===== config.mk =====
export PLATFORM = ihp-sg13g2
export DESIGN_NAME = alu_datapath
export DESIGN_NICKNAME = d
export VERILOG_FILES = /design/src/rtl/alu_pkg.sv /design/src/rtl/alu_adder.sv /design/src/rtl/alu_datapath.sv
export SDC_FILE = /design/constraint.sdc
export NUM_CORES = 1
export LEC_CHECK = 0
export ABC_AREA = 1
export BUFFER_PORTS_ARGS = -buffer_cell sg13g2_buf_4
export CAP_MARGIN = 5
export CORE_MARGIN = 24
export CORE_UTILIZATION = 51
export DETAILED_ROUTE_END_ITERATION = 12
export PLACE_DENSITY = 0.77
export SETUP_SLACK_MARGIN = 0.15
export SKIP_LAST_GASP = 1
export SYNTH_ARGS = -nofsm -noshare
export SYNTH_HDL_FRONTEND = slang
export SYNTH_SLANG_ARGS = --single-unit

===== constraint.sdc =====
create_clock -name clk -period 1.25 [get_ports clk]
set_input_delay 0.0625 -clock clk [delete_from_list [all_inputs] [get_ports clk]]
set_output_delay 0.0625 -clock clk [all_outputs]
set_load 0.1 [all_outputs]

===== src/rtl/alu_pkg.sv =====
// Shared definitions for the shift/add ALU datapath: widths, control-word bit
// indices, the operation enum and the operand-writer conflict check.
package alu_pkg;

  localparam int WIDTH = 8;
  localparam int NCTRL = 11;

  localparam int C_LOAD_A  = 0;
  localparam int C_LOAD_M  = 1;
  localparam int C_ADD     = 2;
  localparam int C_SUB     = 3;
  localparam int C_SHL     = 4;
  localparam int C_INC_CNT = 5;
  localparam int C_QBIT    = 6;
  localparam int C_OUT     = 7;
  localparam int C_CLEAR   = 8;
  localparam int C_ASR     = 9;
  localparam int C_FLAGS   = 10;

  typedef enum logic [1:0] {
    ADD = 2'd0,
    SUB = 2'd1,
    MUL = 2'd2,
    DIV = 2'd3
  } alu_op_e;

  // Bits that write A, Q or Qm1; two of them in one cycle is a sequencing bug.
  localparam logic [NCTRL-1:0] WRITER_MASK = 11'b011_0101_1101;

  function automatic logic multi_writer(input logic [NCTRL-1:0] cw);
    logic [NCTRL-1:0] w;
    w = cw & WRITER_MASK;
    return (w & (w - 11'd1)) != '0;
  endfunction

endpackage


===== src/rtl/alu_adder.sv =====
// Combinational add/subtract of two operands with carry-out and signed
// overflow; subtraction is a + ~b + 1.
module alu_adder #(
  parameter int WIDTH = 8
) (
  input  logic [WIDTH-1:0] i_a,
  input  logic [WIDTH-1:0] i_b,
  input  logic             i_sub,
  output logic [WIDTH-1:0] o_sum,
  output logic             o_carry,
  output logic             o_overflow
);

  logic [WIDTH-1:0] w_b;
  logic [WIDTH:0]   w_full;

  assign w_b    = i_sub ? ~i_b : i_b;
  assign w_full = {1'b0, i_a} + {1'b0, w_b} + {{WIDTH{1'b0}}, i_sub};

  assign o_sum      = w_full[WIDTH-1:0];
  assign o_carry    = w_full[WIDTH];
  // Overflow: both addends share a sign that the result does not.
  assign o_overflow = (i_a[WIDTH-1] == w_b[WIDTH-1]) &&
                      (w_full[WIDTH-1] != i_a[WIDTH-1]);

endmodule


===== src/rtl/alu_datapath.sv =====
// Register datapath for shift/add multiply and restoring-style divide, driven
// one micro-operation bit per control-word bit by an external control unit.
module alu_datapath
  import alu_pkg::*;
#(
  parameter int WIDTH = alu_pkg::WIDTH
) (
  input  logic               clk,
  input  logic               rst,
  input  logic [NCTRL-1:0]   c,
  input  logic [WIDTH-1:0]   data_in,
  output logic [2*WIDTH-1:0] data_out,
  output logic               out_valid,
  output logic               q_minus_one,
  output logic               q_zero,
  output logic               a_seven,
  output logic               cnt_7,
  output logic               carry,
  output logic               overflow,
  output logic               conflict_err
);

  logic [WIDTH-1:0]   r_a;
  logic [WIDTH-1:0]   r_q;
  logic [WIDTH-1:0]   r_m;
  logic               r_qm1;
  logic [2:0]         r_count;
  logic [2*WIDTH-1:0] r_data_out;
  logic               r_out_valid;
  logic               r_carry;
  logic               r_overflow;
  logic               r_conflict;

  logic [WIDTH-1:0]   w_sum;
  logic               w_cout;
  logic               w_ovf;
  logic               w_conflict;

  assign w_conflict = multi_writer(c);

  alu_adder #(.WIDTH(WIDTH)) u_adder (
    .i_a       (r_a),
    .i_b       (r_m),
    .i_sub     (c[C_SUB]),
    .o_sum     (w_sum),
    .o_carry   (w_cout),
    .o_overflow(w_ovf)
  );

  always_ff @(posedge clk or negedge rst) begin
    if (!rst) begin
      r_a         <= '0;
      r_q         <= '0;
      r_m         <= '0;
      r_qm1       <= 1'b0;
      r_count     <= '0;
      r_data_out  <= '0;
      r_out_valid <= 1'b0;
      r_carry     <= 1'b0;
      r_overflow  <= 1'b0;
      r_conflict  <= 1'b0;
    end else begin
      r_out_valid <= c[C_OUT];
      if (c[C_OUT]) r_data_out <= {r_a, r_q};
      if (c[C_LOAD_M]) r_m <= data_in;

      if (c[C_FLAGS]) begin
        r_carry    <= w_cout;
        r_overflow <= w_ovf;
      end

      // A suppressed clear must not zero COUNT either; an increment still applies.
      if (c[C_CLEAR] && !w_conflict) r_count <= '0;
      else if (c[C_INC_CNT])         r_count <= r_count + 3'd1;

      if (w_conflict) begin
        r_conflict <= 1'b1;
      end else if (c[C_LOAD_A]) begin
        r_a <= data_in;
      end else if (c[C_ADD] || c[C_SUB]) begin
        r_a <= w_sum;
      end else if (c[C_SHL]) begin
        {r_a, r_q} <= {r_a[WIDTH-2:0], r_q, 1'b0};
      end else if (c[C_QBIT]) begin
        r_q[0] <= ~r_a[WIDTH-1];
      end else if (c[C_CLEAR]) begin
        r_q   <= r_a;
        r_a   <= '0;
        r_qm1 <= 1'b0;
      end else if (c[C_ASR]) begin
        {r_a, r_q, r_qm1} <= {r_a[WIDTH-1], r_a, r_q};
      end
    end
  end

  assign data_out     = r_data_out;
  assign out_valid    = r_out_valid;
  assign q_minus_one  = r_qm1;
  assign q_zero       = r_q[0];
  assign a_seven      = r_a[WIDTH-1];
  assign cnt_7        = (r_count == 3'd7);
  assign carry        = r_carry;
  assign overflow     = r_overflow;
  assign conflict_err = r_conflict;

endmodule


===== ihp-sg13g2_excerpts/config.mk =====
# Some lines of ihp-sg13g2/config.mk
# The design's config.mk overrides what is set with ?=.
export DONT_USE_CELLS += \
sg13g2_lgcp_1 \
sg13g2_sighold \
sg13g2_slgcp_1 \
sg13g2_dfrbp_2
export MIN_ROUTING_LAYER    ?= Metal2
export MAX_ROUTING_LAYER    ?= Metal5

===== ihp-sg13g2_excerpts/tech.lef =====
# Some lines of ihp-sg13g2/lef/sg13g2_tech.lef
LAYER Metal2
  TYPE ROUTING ;
  DIRECTION VERTICAL ;
  PITCH 0.48 ;
  WIDTH 0.20 ;
END Metal2
LAYER Metal3
  TYPE ROUTING ;
  DIRECTION HORIZONTAL ;
  PITCH 0.42 ;
  WIDTH 0.20 ;
END Metal3
LAYER Metal4
  TYPE ROUTING ;
  DIRECTION VERTICAL ;
  PITCH 0.48 ;
  WIDTH 0.20 ;
END Metal4
LAYER Metal5
  TYPE ROUTING ;
  DIRECTION HORIZONTAL ;
  PITCH 0.42 ;
  WIDTH 0.20 ;
END Metal5
# Some lines of ihp-sg13g2/lef/sg13g2_stdcell.lef
SITE CoreSite
  CLASS CORE ;
  SIZE 0.48 BY 3.78 ;
END CoreSite

===== ihp-sg13g2_excerpts/setRC.tcl =====
# Some lines of ihp-sg13g2/setRC.tcl
# Resistance in kohm and capacitance in pF, per um of wire. Final timing uses extracted values instead.
set_layer_rc -layer Metal2 -resistance 2.53519E-03 -capacitance 1.69121E-04
set_layer_rc -layer Metal3 -resistance 1.54329E-03 -capacitance 1.82832E-04
set_layer_rc -layer Metal4 -resistance 6.31424E-04 -capacitance 1.66454E-04
set_layer_rc -layer Metal5 -resistance 6.84051E-04 -capacitance 8.57431E-05
set_wire_rc -signal -resistance 2.07259E-03 -capacitance 1.73072E-04
set_wire_rc -clock -resistance 2.48603E-03 -capacitance 1.44812E-04

===== ihp-sg13g2_excerpts/cells.lib =====
/* Parts of the Liberty data used for synthesis and timing (excerpt, values as in the source).
   Cells: for some kinds of gate, the type with the most instances after synthesis (run 1). It also
   covers part of the worst setup path after layout (run 1). Delay tables are given for some arcs of
   that path, cut to the rows and columns near its slews and loads. Where several tables fit an
   arc's edges, the slowest sets its delay; tables that set no delay on this path are left out. The
   other tables are samples, cut to their first index points. Everything else is left out. */
/* ihp-sg13g2/lib/sg13g2_stdcell_typ_1p20V_25C.lib */
library (sg13g2_stdcell_typ_1p20V_25C) {
  delay_model : table_lookup;
  capacitive_load_unit (1,pf);
  leakage_power_unit : "1pW";
  time_unit : "1ns";
  voltage_unit : "1V";
  nom_temperature : 25;
  nom_voltage : 1.2;
  operating_conditions (sg13g2_stdcell_typ_1p20V_25C) {
    process : 1;
    temperature : 25;
    voltage : 1.2;
  }
  lu_table_template (TIMING_DELAY_7x7ds1) {
    variable_1 : input_net_transition;
    variable_2 : total_output_net_capacitance;
  }
  power_lut_template (passive_POWER_7x1ds1) {
    variable_1 : input_transition_time;
  }
  cell (sg13g2_a21oi_1) {
    area : 9.072;
    cell_leakage_power : 114.477;
    pin (Y) {
      direction : "output";
      function : "!((A1*A2)+B1)";
      max_capacitance : 0.3;
    }
    pin (A1) {
      direction : "input";
      capacitance : 0.00301392;
    }
    pin (A2) {
      direction : "input";
      capacitance : 0.00304949;
    }
    pin (B1) {
      direction : "input";
      capacitance : 0.00287829;
    }
  }
  cell (sg13g2_a21oi_2) {
    area : 14.5152;
    pin (Y) {
      direction : "output";
      function : "!((A1*A2)+B1)";
      max_capacitance : 0.6;
      timing () {
        related_pin : "A1";
        timing_sense : negative_unate;
        timing_type : combinational;
        cell_rise (TIMING_DELAY_7x7ds1) {
          index_1 ("0.0186, 0.0966, 0.174");
          index_2 ("0.001, 0.0468, 0.078");
          values ( \
            "0.0426892, 0.17852, 0.269002", \
            "0.0672979, 0.210893, 0.301835", \
            "0.0802396, 0.238021, 0.330107" \
          );
        }
      }
    }
    pin (A1) {
      direction : "input";
      capacitance : 0.00581304;
    }
    pin (A2) {
      direction : "input";
      capacitance : 0.00608028;
    }
    pin (B1) {
      direction : "input";
      capacitance : 0.00564011;
    }
  }
  cell (sg13g2_dfrbpq_1) {
    area : 48.9888;
    cell_leakage_power : 510.516;
    pin (Q) {
      direction : "output";
      function : "IQ";
      max_capacitance : 0.3;
    }
    pin (CLK) {
      direction : "input";
      capacitance : 0.00276968;
      internal_power () {
        rise_power (passive_POWER_7x1ds1) {
          index_1 ("0.0186, 0.0966, 0.174");
          values ( \
            "0.0110468, 0.0106605, 0.0106869" \
          );
        }
      }
    }
    pin (D) {
      direction : "input";
      capacitance : 0.00141962;
    }
    pin (RESET_B) {
      direction : "input";
      capacitance : 0.00508666;
    }
    ff (IQ,IQN) {
      clear : "RESET_B'";
      clocked_on : "CLK";
      next_state : "D";
    }
  }
  cell (sg13g2_dfrbpq_2) {
    area : 50.8032;
    pin (Q) {
      direction : "output";
      function : "IQ";
      max_capacitance : 0.6;
      timing () {
        related_pin : "CLK";
        timing_sense : non_unate;
        timing_type : rising_edge;
        cell_fall (TIMING_DELAY_7x7ds1) {
          index_1 ("0.0186, 0.0966");
          index_2 ("0.001, 0.0468, 0.078");
          values ( \
            "0.166796, 0.229169, 0.264228", \
            "0.204373, 0.266674, 0.301771" \
          );
        }
      }
    }
    pin (CLK) {
      direction : "input";
      capacitance : 0.00277906;
    }
    pin (D) {
      direction : "input";
      capacitance : 0.00142328;
    }
    pin (RESET_B) {
      direction : "input";
      capacitance : 0.00513072;
    }
    ff (IQ,IQN) {
      clear : "RESET_B'";
      clocked_on : "CLK";
      next_state : "D";
    }
  }
  cell (sg13g2_nand2_1) {
    area : 7.2576;
    cell_leakage_power : 81.2456;
    pin (Y) {
      direction : "output";
      function : "!(A*B)";
      max_capacitance : 0.3;
    }
    pin (A) {
      direction : "input";
      capacitance : 0.00288593;
    }
    pin (B) {
      direction : "input";
      capacitance : 0.00297812;
    }
  }
  cell (sg13g2_nand3_1) {
    area : 9.072;
    pin (Y) {
      direction : "output";
      function : "!(A*B*C)";
      max_capacitance : 0.3;
      timing () {
        related_pin : "A";
        timing_sense : negative_unate;
        timing_type : combinational;
        cell_rise (TIMING_DELAY_7x7ds1) {
          index_1 ("0.0186, 0.0966");
          index_2 ("0.001, 0.0234");
          values ( \
            "0.0256186, 0.0893872", \
            "0.0492942, 0.132368" \
          );
        }
      }
    }
    pin (A) {
      direction : "input";
      capacitance : 0.00287977;
    }
    pin (B) {
      direction : "input";
      capacitance : 0.00300949;
    }
    pin (C) {
      direction : "input";
      capacitance : 0.00297917;
    }
  }
  cell (sg13g2_nor2_1) {
    area : 7.2576;
    cell_leakage_power : 82.9235;
    pin (Y) {
      direction : "output";
      function : "!(A+B)";
      max_capacitance : 0.3;
    }
    pin (A) {
      direction : "input";
      capacitance : 0.00304068;
    }
    pin (B) {
      direction : "input";
      capacitance : 0.00291906;
    }
  }
  cell (sg13g2_nor2_2) {
    area : 10.8864;
    pin (Y) {
      direction : "output";
      function : "!(A+B)";
      max_capacitance : 0.3;
      timing () {
        related_pin : "A";
        timing_sense : negative_unate;
        timing_type : combinational;
        cell_rise (TIMING_DELAY_7x7ds1) {
          index_1 ("0.0966, 0.174");
          index_2 ("0.001, 0.0234");
          values ( \
            "0.0627281, 0.136898", \
            "0.0745904, 0.16073" \
          );
        }
      }
    }
    pin (A) {
      direction : "input";
      capacitance : 0.00580332;
    }
    pin (B) {
      direction : "input";
      capacitance : 0.00560432;
    }
  }
  cell (sg13g2_o21ai_1) {
    area : 9.072;
    cell_leakage_power : 126.64;
    pin (Y) {
      direction : "output";
      function : "!((A1+A2)*B1)";
      max_capacitance : 0.3;
      timing () {
        related_pin : "A1";
        timing_sense : negative_unate;
        timing_type : combinational;
        cell_rise (TIMING_DELAY_7x7ds1) {
          index_1 ("0.0186, 0.0966");
          index_2 ("0.001, 0.0234");
          values ( \
            "0.0668415, 0.223627", \
            "0.0953483, 0.256032" \
          );
        }
      }
    }
    pin (A1) {
      direction : "input";
      capacitance : 0.00337155;
    }
    pin (A2) {
      direction : "input";
      capacitance : 0.0033406;
    }
    pin (B1) {
      direction : "input";
      capacitance : 0.00320963;
    }
  }
  cell (sg13g2_xnor2_1) {
    area : 14.5152;
    pin (Y) {
      direction : "output";
      function : "!(A^B)";
      max_capacitance : 0.3;
      timing () {
        related_pin : "B";
        timing_sense : positive_unate;
        timing_type : combinational;
        when : "A";
        cell_fall (TIMING_DELAY_7x7ds1) {
          index_1 ("0.0186, 0.0966");
          index_2 ("0.001, 0.0234, 0.039");
          values ( \
            "0.0719399, 0.16319, 0.226812", \
            "0.103958, 0.197621, 0.261463" \
          );
        }
      }
    }
    pin (A) {
      direction : "input";
      capacitance : 0.00562179;
    }
    pin (B) {
      direction : "input";
      capacitance : 0.00508831;
    }
  }
}

Use of the excerpt's cells after synthesis (run 1).
Cells by type: nand2_1 (number 49, area 355.6 sq um); dfrbpq_1 (number 48, area 2351.5 sq um); nor2_1 (number 38, area 275.8 sq um); o21ai_1 (number 32, area 290.3 sq um); a21oi_1 (number 29, area 263.1 sq um); nand3_1 (number 20, area 181.4 sq um); xnor2_1 (number 7, area 101.6 sq um); nor2_2 (number 3, area 32.7 sq um); a21oi_2 (number 1, area 14.5 sq um); other types (20) (number 86, area 886.9 sq um); all cells (number 313, area 4753.4 sq um).

Worst setup path after layout (run 1), arc by arc. With extracted wires. A load is pins plus wire; the timer also models wire resistance, so a delay can differ from the table's value at that load.

Path kind: register -> register. Launch clock arrival: 0.2272 ns.

Arcs: dfrbpq_2 (pins CLK to Q, edge in and out rise to fall, input wire delay 0.0000 ns, input slew 0.0444 ns, fanout 2, load 0.0112 pF, cell delay 0.1931 ns, arrival at the output 0.4203 ns); xnor2_1 (pins B to Y, edge in and out fall to fall, input wire delay 0.0001 ns, input slew 0.0307 ns, fanout 2, load 0.0142 pF, cell delay 0.1306 ns, arrival at the output 0.5510 ns); nor2_2 (pins A to Y, edge in and out fall to rise, input wire delay 0.0002 ns, input slew 0.0995 ns, fanout 2, load 0.0128 pF, cell delay 0.1022 ns, arrival at the output 0.6535 ns); a21oi_2 (pins B1 to Y, edge in and out rise to fall, input wire delay 0.0002 ns, input slew 0.0738 ns, fanout 2, load 0.0068 pF, cell delay 0.0430 ns, arrival at the output 0.6966 ns); o21ai_1 (pins A1 to Y, edge in and out fall to rise, input wire delay 0.0000 ns, input slew 0.0438 ns, fanout 2, load 0.0070 pF, cell delay 0.1184 ns, arrival at the output 0.8151 ns); nand2_1 (pins A to Y, edge in and out rise to fall, input wire delay 0.0001 ns, input slew 0.1059 ns, fanout 1, load 0.0091 pF, cell delay 0.0963 ns, arrival at the output 0.9114 ns); nand2_2 (pins A to Y, edge in and out fall to rise, input wire delay 0.0002 ns, input slew 0.0749 ns, fanout 2, load 0.0147 pF, cell delay 0.0588 ns, arrival at the output 0.9704 ns); nand2_2 (pins A to Y, edge in and out rise to fall, input wire delay 0.0004 ns, input slew 0.0516 ns, fanout 1, load 0.0064 pF, cell delay 0.0494 ns, arrival at the output 1.0202 ns); nand2_2 (pins A to Y, edge in and out fall to rise, input wire delay 0.0001 ns, input slew 0.0449 ns, fanout 2, load 0.0157 pF, cell delay 0.0505 ns, arrival at the output 1.0707 ns); nand2_2 (pins A to Y, edge in and out rise to fall, input wire delay 0.0003 ns, input slew 0.0521 ns, fanout 1, load 0.0069 pF, cell delay 0.0509 ns, arrival at the output 1.1219 ns); nand2_2 (pins A to Y, edge in and out fall to rise, input wire delay 0.0000 ns, input slew 0.0472 ns, fanout 2, load 0.0140 pF, cell delay 0.0485 ns, arrival at the output 1.1704 ns); nand2_2 (pins A to Y, edge in and out rise to fall, input wire delay 0.0001 ns, input slew 0.0474 ns, fanout 3, load 0.0154 pF, cell delay 0.0694 ns, arrival at the output 1.2400 ns); nand3_1 (pins A to Y, edge in and out fall to rise, input wire delay 0.0002 ns, input slew 0.0598 ns, fanout 1, load 0.0044 pF, cell delay 0.0492 ns, arrival at the output 1.2894 ns); nand3_1 (pins B to Y, edge in and out rise to fall, input wire delay 0.0000 ns, input slew 0.0531 ns, fanout 1, load 0.0071 pF, cell delay 0.1025 ns, arrival at the output 1.3919 ns); a21oi_2 (pins A1 to Y, edge in and out fall to rise, input wire delay 0.0001 ns, input slew 0.0951 ns, fanout 1, load 0.0025 pF, cell delay 0.0716 ns, arrival at the output 1.4636 ns).

Arrival time: 1.4636 ns. Data required time: 1.3670 ns. Slack: -0.0966 ns.

==> results of run 1 <==
state kept, by name, summed over array words and instances (netlist names):
signal	flops
r_a	8
q_minus_one	1
r_m	8
data_out	16
carry	1
conflict_err	1
out_valid	1
overflow	1
r_count	3
r_q	8
synthesized netlist by cell type, drive strengths merged:
cell type / count / share of area, %
nand2b: 4 / 0.76
nor3: 1 / 0.19
a21oi: 30 / 5.8
nand2: 51 / 7.9
and2: 1 / 0.19
inv: 31 / 3.8
xor2: 11 / 3.4
o21ai: 32 / 6.1
a221oi: 4 / 1.2
nor2b: 2 / 0.38
mux2: 5 / 1.9
a22oi: 8 / 1.8
nor2: 41 / 6.5
buf: 12 / 3.2
dfrbpq: 48 / 49
a21o: 2 / 0.53
and3: 2 / 0.53
xnor2: 7 / 2.1
nand3b: 1 / 0.27
nand3: 20 / 3.8
cell type report:
cell class                      count  area, µm²
Inverter                           31        183
Fill cell                         452       2730
Timing Repair Buffer              109       1170
Sequential cell                    48       2360
Multi-Input combinational cell    222       2130
Clock buffer                       16        181
timing repair:
action,4_1_cts,5_1_grt
pin swaps,7,3
hold buffers,3,1
hold endpoints to repair,6,1
endpoints found under the setup margin,7,8
setup buffers,4,1
resized for setup,6,3
power groups by stage:
stage | Sequential [µW] | Clock (µW) | Combinational (µW)
floorplan | 3190 | 0 | 668
detailed placement | 2630 | 0 | 1820
finish | 2610 | 674 | 1890
global route | 2640 | 749 | 2030
CTS | 2610 | 686 | 1870
global placement | 2630 | 0 | 1790
logic make-up after synthesis:
| kind of cell | share of synthesized area, % |
|---|---|
| xor+xnor | 5.50 |
| buf+inv | 7.02 |
| simple gates | 20.6 |
| compound gates | 15.5 |
| flops | 49.5 |
| mux | 1.91 |
per-stage QoR:
stage | util, % | instance area (µm²) | TNS [ns]
2_1_floorplan | - | 4800 | -0.130
3_3_place_gp | 65.2 | 5710 | -0.0408
3_5_place_dp | 65.2 | 5710 | -0.278
4_1_cts | 68.4 | 5990 | -0.162
5_1_grt | 68.8 | 6020 | -1.27
6_report | 68.8 | 6020 | -0.434
per-layer routing:
metal   part of all wire [%]  wire length [µm]
Metal3                    44              4330
Metal4                   5.1               507
Metal5                  0.53                52
Metal2                    50              4970
tightest hold or removal path: stages:
cell	delay (ns)
buf_4	0.06
inv_1	0.05
a21oi_1	0.06
final timing paths:
check,from,end,slack (ns)
setup reg to reg,r_m[1],r_a[7],-0.1
setup / recovery,r_m[1],r_a[7],-0.1
min in group asynchronous,rst,r_m[3],0.05
hold / removal,data_in[2],r_m[2],0.02
hold reg to reg,conflict_err,conflict_err,0.30
max in group asynchronous,rst,r_q[3],0.78
==> impl_summary.log, run 1 <==
[metrics] result of the run: finished with violations
[metrics] violations in the final reports: setup timing
[metrics] layout overhead on the synthesized area: 26.7%
[metrics] Final Non-Filler Cells: 426
[metrics] Core ar.: 8750 µm²
[metrics] commonest cells after routing, fill and taps aside: buf_1, buf_4, dfrbpq_1
[metrics] setup repair after global routing missed its margin: yes
[metrics] internal power: 3410 µW
[metrics] post-synth cell types: 29
[metrics] average footprint of a synthesized cell: 15.2 µm²
[metrics] via count of the first global-routing pass: 2,552
[metrics] number of core rows: 24
[metrics] reported net switching power: 1760 µW
[metrics] Via-to-Cell Ratio: 5.83
[metrics] maximum operating frequency: 743 MHz
[metrics] number of endpoints failing setup at the final stage: 6
[metrics] worst ir drop on vdd: 0.00738 V
[metrics] total count of hold-check failures in the final report: 0
[metrics] post-placement setup slack: -0.0789 ns
[metrics] critical setup path kind: flop to flop
[metrics] total power divided by cell area: 859 nW/µm²
[metrics] Hold Path Cell Cnt: 3
[metrics] TritonCTS buffer count: 9
[metrics] antenna cell count: 0
[metrics] cell area after technology mapping: 4750 µm²
[metrics] clock sink count: 48
[metrics] # placed instances: 401
[metrics] pin count of the biggest net entering global routing: 9
[metrics] number of tap instances: 0
[metrics] most common cell after layout, fill and taps aside: buf_1
[metrics] number of slew-limit violations in the final report: 0
[metrics] sequential fraction of design power: 50.5%
[metrics] GPL Wtd Cong: 0.512
[metrics] routed wire length: 9860 µm
[metrics] Slowest-stage cell, CP: dfrbpq_2
[metrics] max-fanout violation count: 0
[metrics] proportion of layout cells with a drive suffix above 1: 19.7%
[metrics] fin worst setup slack: -0.0966 ns
[metrics] layer with the highest usage: Metal2
[metrics] Metal4 usage in global routing: 0.302%
[metrics] Worst setup EP type: flop
[metrics] number of buffer and inverter instances along the worst setup path: 0
[metrics] CTS tree: built
[metrics] GRT Metal2 Usage: 16.2%
[metrics] Net Count, Synth: 334
[metrics] Die Span X: 145 µm
[metrics] Die ar.: 20,900 µm²
[metrics] clock power share: 13.0%
[metrics] fraction of the yosys area taken by sequential cells: 49.5%
[metrics] final critical-path required period: 1.35 ns
[metrics] routed vias: 2,484
[metrics] total of max-cap violations: 0
[metrics] maximum fanout along the worst path: 3
[metrics] mean routed wirelength per cell: 23.2 µm
[metrics] drt pass-1 iters: 4
[metrics] Total Power Consumption: 5170 µW
[metrics] final setup skew: 0.00645 ns
[metrics] family with the most delay on the worst path: simple AND/OR/NAND/NOR gates
[metrics] Worst R2R Path Depth: 14
[metrics] Worst setup SP type: flop
[metrics] global-route wire length before repair: 15,800 µm
[metrics] clock transition time at the flip-flop clock pins of the worst setup and hold paths: 0.05 ns
[metrics] final worst-path cycle share: 108%
[metrics] tightest slew margin relative to the limit: 91.1%
[metrics] Critical Path Most Common Cell: nand2_2
[metrics] number of antenna violations at the first check in global routing: 0
[metrics] die height: 145 µm
[metrics] CTS H-tree lvls: 3
[metrics] logic depth of the worst setup path including buffers: 14
[metrics] Arrival @ worst endpoint: 1.46 ns
[metrics] count of port buffers added during placement: 44
[metrics] longest individual stage delay on the worst path: 0.19 ns
[metrics] cells along the critical path: xnor2_1 > nor2_2 > a21oi_2 > o21ai_1 > nand2_1 > nand2_2 > nand2_2 > nand2_2 > nand2_2 > nand2_2 > nand2_2 > nand3_1 > nand3_1 > a21oi_2
[metrics] path category of the worst min-delay check: primary input to flop
[metrics] required time at the endpoint of the critical path: 1.37 ns
[metrics] residual overflow from global routing: 0
[metrics] DP Wirelength: 7720 µm
[metrics] antenna viol nets, final: 0
[metrics] total number of nets in the final design: 442
[metrics] Initial Utilization: 54.3%
[metrics] switching power share of the total: 34.1%
[metrics] Metal3 Resource Use GR: 10.4%
[metrics] post-synthesis register bit count: 48
[metrics] combinational share of power: 36.5%
[metrics] Post-Route Hold Slack: 0.0175 ns
[metrics] remaining design rule violation count: 0
[metrics] leakage power of the design: 0.206 µW
[metrics] source-to-sink clock delay at the later pin of the worst-skew pair: 0.23 ns
[metrics] combined global-route utilization of all metal layers: 6.55%
[metrics] iteration-0 DRC count of the detailed router: 206
[metrics] master cell of the clock root buffer: buf_4
[metrics] transition time at the pin with the least slew margin: 0.224 ns
[metrics] ports placed on the boundary: 45
[metrics] Yosys warning count: 1
[metrics] Max Root-Sink Buffers: 2
[metrics] count of mapped cells out of synthesis: 313
Note: power is estimated with default switching activity, not from simulation.
==> inputs of run 2 (changes only) <==
==> constraint.sdc (replaced) <==
create_clock -name clk -period 1.22 [get_ports clk]
set_input_delay 0.061 -clock clk [delete_from_list [all_inputs] [get_ports clk]]
set_output_delay 0.061 -clock clk [all_outputs]
set_load 0.1 [all_outputs]
==> run 2 against run 1 <==
Effect of this change:
- the run still ends with setup timing unresolved
- setup slack lost 0.11 ns
- sequential power grew 2%
- fmax shrank 5.4%
- combinational power grew 9.5%
- sequential cell count is the same
- worst hold slack gained 0.019 ns
- sequential share of layout area shrank 1.7 points
- total power grew 4.9%
- utilization grew 3.1 points
- first-iteration DRC count grew 15%
- critical endpoint is now r_a[2]
==> impl_summary.log, run 2 (synthesis gave the netlist of run 1 again) <==
[metrics] proportion of layout cells with a drive suffix above 1: 19.9% (+0.15 points)
[metrics] antenna cell count: 0 (unchanged)
[metrics] final critical-path required period: 1.42 ns (+0.0775 ns)
[metrics] mean routed wirelength per cell: 22.8 µm (-1.4%)
[metrics] Die ar.: 20,900 µm² (unchanged)
[metrics] Max Root-Sink Buffers: 2 (unchanged)
[metrics] ports placed on the boundary: 45 (unchanged)
[metrics] Worst setup SP type: flop
[metrics] critical setup path kind: flop to flop
[metrics] residual overflow from global routing: 0 (unchanged)
[metrics] drt pass-1 iters: 4 (unchanged)
[metrics] combined global-route utilization of all metal layers: 6.88% (+0.32 points)
[metrics] max reg flops: 16 (unchanged)
[metrics] final worst-path cycle share: 117% (+9.0 points)
[metrics] setup repair after global routing missed its margin: yes
[metrics] commonest cells after routing, fill and taps aside: buf_1, buf_4, dfrbpq_1
[metrics] transition time at the pin with the least slew margin: 0.214 ns (-0.0104 ns)
[metrics] master cell of the clock root buffer: buf_4
[metrics] routed wire length: 10,300 µm (+4.8%)
[metrics] clock sink count: 48 (unchanged)
[metrics] Initial Utilization: 54.3% (unchanged)
[metrics] number of endpoints failing setup at the final stage: 9 (+3)
[metrics] number of core rows: 24 (unchanged)
[metrics] Core ar.: 8750 µm² (unchanged)
[metrics] Via-to-Cell Ratio: 5.66 (-2.9%)
[metrics] Critical Path Most Common Cell: buf_1
[metrics] longest individual stage delay on the worst path: 0.20 ns (about the same)
[metrics] number of slew-limit violations in the final report: 0 (unchanged)
[metrics] remaining design rule violation count: 0 (unchanged)
[metrics] required time at the endpoint of the critical path: 1.33 ns (-0.04 ns)
[metrics] worst ir drop on vdd: 0.00812 V (+10%)
[metrics] CTS tree: built
[metrics] total number of nets in the final design: 469 (+6.1%)
[metrics] DP Wirelength: 7830 µm (+1.4%)
[metrics] post-placement setup slack: -0.0956 ns (-0.0167 ns)
[metrics] final cell area excluding filler cells: 6290 µm² (+4.5%)
[metrics] pin count of the biggest net entering global routing: 9 (unchanged)
[metrics] die height: 145 µm (unchanged)
[metrics] Slowest-stage cell, CP: dfrbpq_2
[metrics] cells along the critical path: xnor2_1 > nand2_2 > a21oi_2 > buf_2 > buf_1 > buf_1 > buf_1 > buf_1 > buf_1 > buf_1 > xnor2_1 > nand2_1 > nand3_1 > o21ai_1
[metrics] GPL Wtd Cong: 0.512 (unchanged)
[metrics] Post-Route Hold Slack: 0.0366 ns (+0.0191 ns)
[metrics] layout overhead on the synthesized area: 32.4%
[metrics] Worst setup EP type: flop
[metrics] maximum fanout along the worst path: 2 (-1)
[metrics] family with the most delay on the worst path: buffers and inverters
[metrics] iteration-0 DRC count of the detailed router: 236 (+15%)
[metrics] final setup skew: 0.00476 ns (-0.00169 ns)
[metrics] via count of the first global-routing pass: 2,575 (+0.90%)
[metrics] total of max-cap violations: 0 (unchanged)
[metrics] total count of hold-check failures in the final report: 0 (unchanged)
[metrics] global-route wire length before repair: 16,300 µm (+3.1%)
[metrics] clock transition time at the flip-flop clock pins of the worst setup and hold paths: 0.05 ns (about the same)
[metrics] Die Span X: 145 µm (unchanged)
[metrics] antenna viol nets, final: 0 (unchanged)
[metrics] TritonCTS buffer count: 9 (unchanged)
[metrics] number of tap instances: 0 (unchanged)
[metrics] number of buffer and inverter instances along the worst setup path: 7 (+7)
[metrics] maximum operating frequency: 702 MHz (-5.4%)
[metrics] result of the run: finished with violations
[metrics] CTS H-tree lvls: 3 (unchanged)
[metrics] routed vias: 2,564 (+3.2%)
[metrics] most common cell after layout, fill and taps aside: buf_1
[metrics] path category of the worst min-delay check: primary input to asynchronous set/reset pin
[metrics] Total Power Consumption: 5430 µW (+4.9%)
[metrics] leakage power of the design: 0.201 µW (-2.7%)
[metrics] tightest slew margin relative to the limit: 91.5% (+0.41 points)
[metrics] count of port buffers added during placement: 44 (unchanged)
[metrics] total power divided by cell area: 862 nW/µm² (+0.38%)
[metrics] max-fanout violation count: 0 (unchanged)
[metrics] Arrival @ worst endpoint: 1.53 ns (+0.07 ns)
[metrics] number of antenna violations at the first check in global routing: 0 (unchanged)
[metrics] Post-Place Cell Area: 5750 µm² (+0.76%)
[metrics] source-to-sink clock delay at the later pin of the worst-skew pair: 0.23 ns (about the same)
[metrics] violations in the final reports: setup timing
[metrics] fin worst setup slack: -0.204 ns (-0.108 ns)
-- run 2: what timing repair did --
action | CTS | global route
pin swaps | 14 | 12
gates cloned | 0 | 0
hold endpoints to repair | 4 | 8
resized for setup | 8 | 3
hold buffers | 3 | 8
setup buffers | 15 | 5
setup endpoints to repair | 8 | 9
-- run 2: worst reg2reg max path, stage delays in order, from the launching register on --
cell	delay (ns)
dfrbpq_2	0.20
xnor2_1	0.18
nand2_2	0.11
a21oi_2	0.10
buf_2	0.10
buf_1	0.06
buf_1	0.06
buf_1	0.06
buf_1	0.06
buf_1	0.06
buf_1	0.07
xnor2_1	0.06
nand2_1	0.04
nand3_1	0.09
o21ai_1	0.05
-- run 2: power breakdown --
part / switching, µW / internal [µW] / total [µW]
registers: 150 / 2520 / 2670
clock network: 353 / 336 / 689
logic: 1350 / 718 / 2070
-- run 2: routing by layer --
layer | GRT usage (%) | vias up | part of all wire (%) | wire length, µm
Metal5 | 0 | - | 0 | 0
Metal4 | 0.151 | 0 | 4.9 | 509
Metal3 | 10.6 | 79 | 44 | 4590
Metal2 | 17.6 | 1133 | 51 | 5240
Metal1 | - | 1352 | - | -
-- run 2: area by class of cell --
cell class | instances | area [µm²]
flip-flops and latches | 48 | 2360
multi-input cells | 222 | 2130
repair buffers | 136 | 1440
inverters | 31 | 183
clock buffers | 16 | 181
fillers | 406 | 2460
-- run 2: final timing paths --
check                           slack (ns)            to          from  cells after the start
min in group clk                      0.04        r_m[7]    data_in[7]                      3
worst min-delay path                  0.04        r_m[2]           rst                      1
worst min register to register        0.29  conflict_err  conflict_err                      1
worst max-delay path                 -0.20        r_a[2]        r_m[1]                     14
max in group asynchronous             0.73   data_out[2]           rst                      3
worst max register to register       -0.20        r_a[2]        r_m[1]                     14
-- run 2: metrics by stage --
| step | util [%] | instances | TNS, ns |
|---|---|---|---|
| floorplan | - | 313 | -0.310 |
| global placement | 65.7 | 406 | -0.239 |
| detailed placement | 65.7 | 406 | -0.449 |
| CTS | 69.9 | 440 | -0.485 |
| global route | 71.9 | 453 | -2.35 |
| finish | 71.9 | 453 | -1.31 |
==> inputs of run 3 (changes only) <==
--- a/config.mk
+++ b/config.mk
@@ -11,7 +11,7 @@
 export CORE_MARGIN = 24
 export CORE_UTILIZATION = 51
 export DETAILED_ROUTE_END_ITERATION = 12
-export PLACE_DENSITY = 0.77
+export PLACE_DENSITY = 0.89
 export SETUP_SLACK_MARGIN = 0.15
 export SKIP_LAST_GASP = 1
 export SYNTH_ARGS = -nofsm -noshare
==> run 3 against run 2 <==
Effect of this change:
- the flow still finishes with violations (setup timing)
- register-to-register slack lost 0.13 ns
- clock power about the same
- utilization rose by 0.062 points
- largest cell class unchanged
- highest routed layer is now Metal5
==> impl_summary.log, run 3 (synthesis gave the netlist of run 1 again) <==
[metrics] maximum operating frequency: 644 MHz (-8.2%)
[metrics] total of max-cap violations: 0 (unchanged)
[metrics] longest individual stage delay on the worst path: 0.21 ns (about the same)
[metrics] utilization after layout: 72.0% (about the same)
[metrics] final critical-path required period: 1.55 ns (+0.128 ns)
[metrics] total count of hold-check failures in the final report: 0 (unchanged)
[metrics] maximum fanout along the worst path: 2 (unchanged)
[metrics] clock sink count: 48 (unchanged)
[metrics] ports placed on the boundary: 45 (unchanged)
[metrics] TritonCTS buffer count: 9 (unchanged)
[metrics] total power divided by cell area: 865 nW/µm² (+0.28%)
[metrics] mean routed wirelength per cell: 24.7 µm (+8.2%)
[metrics] most common cell after layout, fill and taps aside: buf_1
[metrics] cells along the critical path: xnor2_1 > nor2_2 > a21oi_2 > o21ai_1 > buf_1 > buf_1 > buf_1 > buf_1 > buf_1 > xor2_1 > o21ai_1 > a22oi_1
[metrics] residual overflow from global routing: 0 (unchanged)
[metrics] final setup skew: 0.00463 ns (-0.000136 ns)
[metrics] startpoint of the worst-slack reg-to-reg timing path: r_m[1]
[metrics] post-placement setup slack: -0.192 ns (-0.0962 ns)
[metrics] Core ar.: 8750 µm² (unchanged)
[metrics] final worst-path cycle share: 127% (+10 points)
[metrics] Die ar.: 20,900 µm² (unchanged)
[metrics] tightest slew margin relative to the limit: 90.5% (-1.0 points)
[metrics] Critical Path Most Common Cell: buf_1
[metrics] max-fanout violation count: 0 (unchanged)
[metrics] path category of the worst min-delay check: primary input to asynchronous set/reset pin
[metrics] routed vias: 2,728 (+6.4%)
[metrics] total number of nets in the final design: 467 (-0.43%)
[metrics] CTS H-tree lvls: 3 (unchanged)
[metrics] violations in the final reports: setup timing
[metrics] worst ir drop on vdd: 0.0118 V (+45%)
[metrics] launching element of the worst setup path: r_m[1]
[metrics] leakage power of the design: 0.205 µW (+2.4%)
[metrics] Max Root-Sink Buffers: 2 (unchanged)
[metrics] DP Wirelength: 8010 µm (+2.3%)
[metrics] Initial Utilization: 54.3% (unchanged)
[metrics] combined global-route utilization of all metal layers: 6.93% (+0.052 points)
[metrics] Total Power Consumption: 5450 µW (+0.37%)
[metrics] fin worst setup slack: -0.332 ns (-0.128 ns)
[metrics] Worst setup EP type: flop
[metrics] via count of the first global-routing pass: 2,552 (-0.89%)
[metrics] clock transition time at the flip-flop clock pins of the worst setup and hold paths: 0.05 ns (about the same)
[metrics] source-to-sink clock delay at the later pin of the worst-skew pair: 0.24 ns (about the same)
[metrics] global-route wire length before repair: 16,500 µm (+1.6%)
[metrics] die height: 145 µm (unchanged)
[metrics] number of tap instances: 0 (unchanged)
[metrics] layout overhead on the synthesized area: 32.5% (about the same)
[metrics] master cell of the clock root buffer: buf_4
[metrics] drt pass-1 iters: 4 (unchanged)
[metrics] Post-Route Hold Slack: 0.0192 ns (-0.0174 ns)
[metrics] transition time at the pin with the least slew margin: 0.239 ns (+0.0251 ns)
[metrics] Die Span X: 145 µm (unchanged)
[metrics] setup repair after global routing missed its margin: yes
[metrics] proportion of layout cells with a drive suffix above 1: 20.8% (+0.98 points)
[metrics] number of core rows: 24 (unchanged)
[metrics] antenna cell count: 0 (unchanged)
[metrics] max reg flops: 16 (unchanged)
[metrics] routed wire length: 11,100 µm (+7.7%)
[metrics] CTS tree: built
[metrics] number of endpoints failing setup at the final stage: 8 (-1)
[metrics] number of antenna violations at the first check in global routing: 0 (unchanged)
[metrics] Arrival @ worst endpoint: 1.66 ns (+0.13 ns)
[metrics] antenna viol nets, final: 0 (unchanged)
[metrics] pin count of the biggest net entering global routing: 9 (unchanged)
[metrics] iteration-0 DRC count of the detailed router: 367 (+56%)
[metrics] Slowest-stage cell, CP: o21ai_1
[metrics] remaining design rule violation count: 0 (unchanged)
[metrics] count of port buffers added during placement: 44 (unchanged)
[metrics] commonest cells after routing, fill and taps aside: buf_1, buf_4, dfrbpq_1
[metrics] Via-to-Cell Ratio: 6.05 (+6.9%)
[metrics] GPL Wtd Cong: 0.501 (-2.1%)
[metrics] Worst setup SP type: flop
[metrics] required time at the endpoint of the critical path: 1.33 ns (about the same)
[metrics] number of slew-limit violations in the final report: 0 (unchanged)
[metrics] result of the run: finished with violations
[metrics] critical setup path kind: flop to flop
[run 3: area by class of cell]
class / instances / area [µm²]
multi-input cells: 222 / 2140
fillers: 379 / 2450
clock buffers: 16 / 181
repair buffers: 134 / 1440
flip-flops and latches: 48 / 2360
inverters: 31 / 183
[run 3: repair_timing]
action,CTS,global route
hold buffers,3,3
gates resized for setup,9,13
endpoints found under the hold margin,6,3
gates cloned,0,0
pin swaps,9,14
setup buffers,12,5
setup endpoints to repair,8,16
[run 3: worst paths after layout]
path	slack (ns)	to	depth (start not counted)
max	-0.33	r_a[3]	12
max reg2reg	-0.33	r_a[3]	12
min	0.02	r_m[1]	1
min in group clk	0.02	r_count[0]	3
min reg2reg	0.30	data_out[9]	2
max in group asynchronous	0.77	out_valid	3
[run 3: power by group]
part / total [µW] / switching (µW) / internal, µW
registers: 2670 / 148 / 2520
logic: 2090 / 1390 / 699
clock network: 689 / 353 / 336
[run 3: metrics by stage]
| stage | instances | instance area, µm² | TNS, ns |
|---|---|---|---|
| detailed placement | 412 | 5800 | -0.997 |
| floorplan | 313 | 4800 | -0.310 |
| global route | 451 | 6300 | -2.97 |
| global placement | 412 | 5800 | -0.0736 |
| CTS | 443 | 6140 | -0.495 |
| finish | 451 | 6300 | -2.16 |
[run 3: metal layers]
| layer | GRT usage [%] | vias to the layer above | wire length [µm] |
|---|---|---|---|
| Metal1 | - | 1353 | - |
| Metal2 | 18.8 | 1210 | 5850 |
| Metal3 | 9.39 | 161 | 4300 |
| Metal4 | 0.754 | 4 | 969 |
| Metal5 | 0 | - | 24 |
[run 3: worst max-delay path, delay by kind of cell (launching register included)]
| kind | cells | cell delay, ns |
|---|---|---|
| xor gates and xnor gates | 2 | 0.28 |
| AOI/OAI and AO/OA | 4 | 0.43 |
| DFF | 1 | 0.19 |
| buffers and inverters | 5 | 0.39 |
| and+or+nand+nor | 1 | 0.12 |
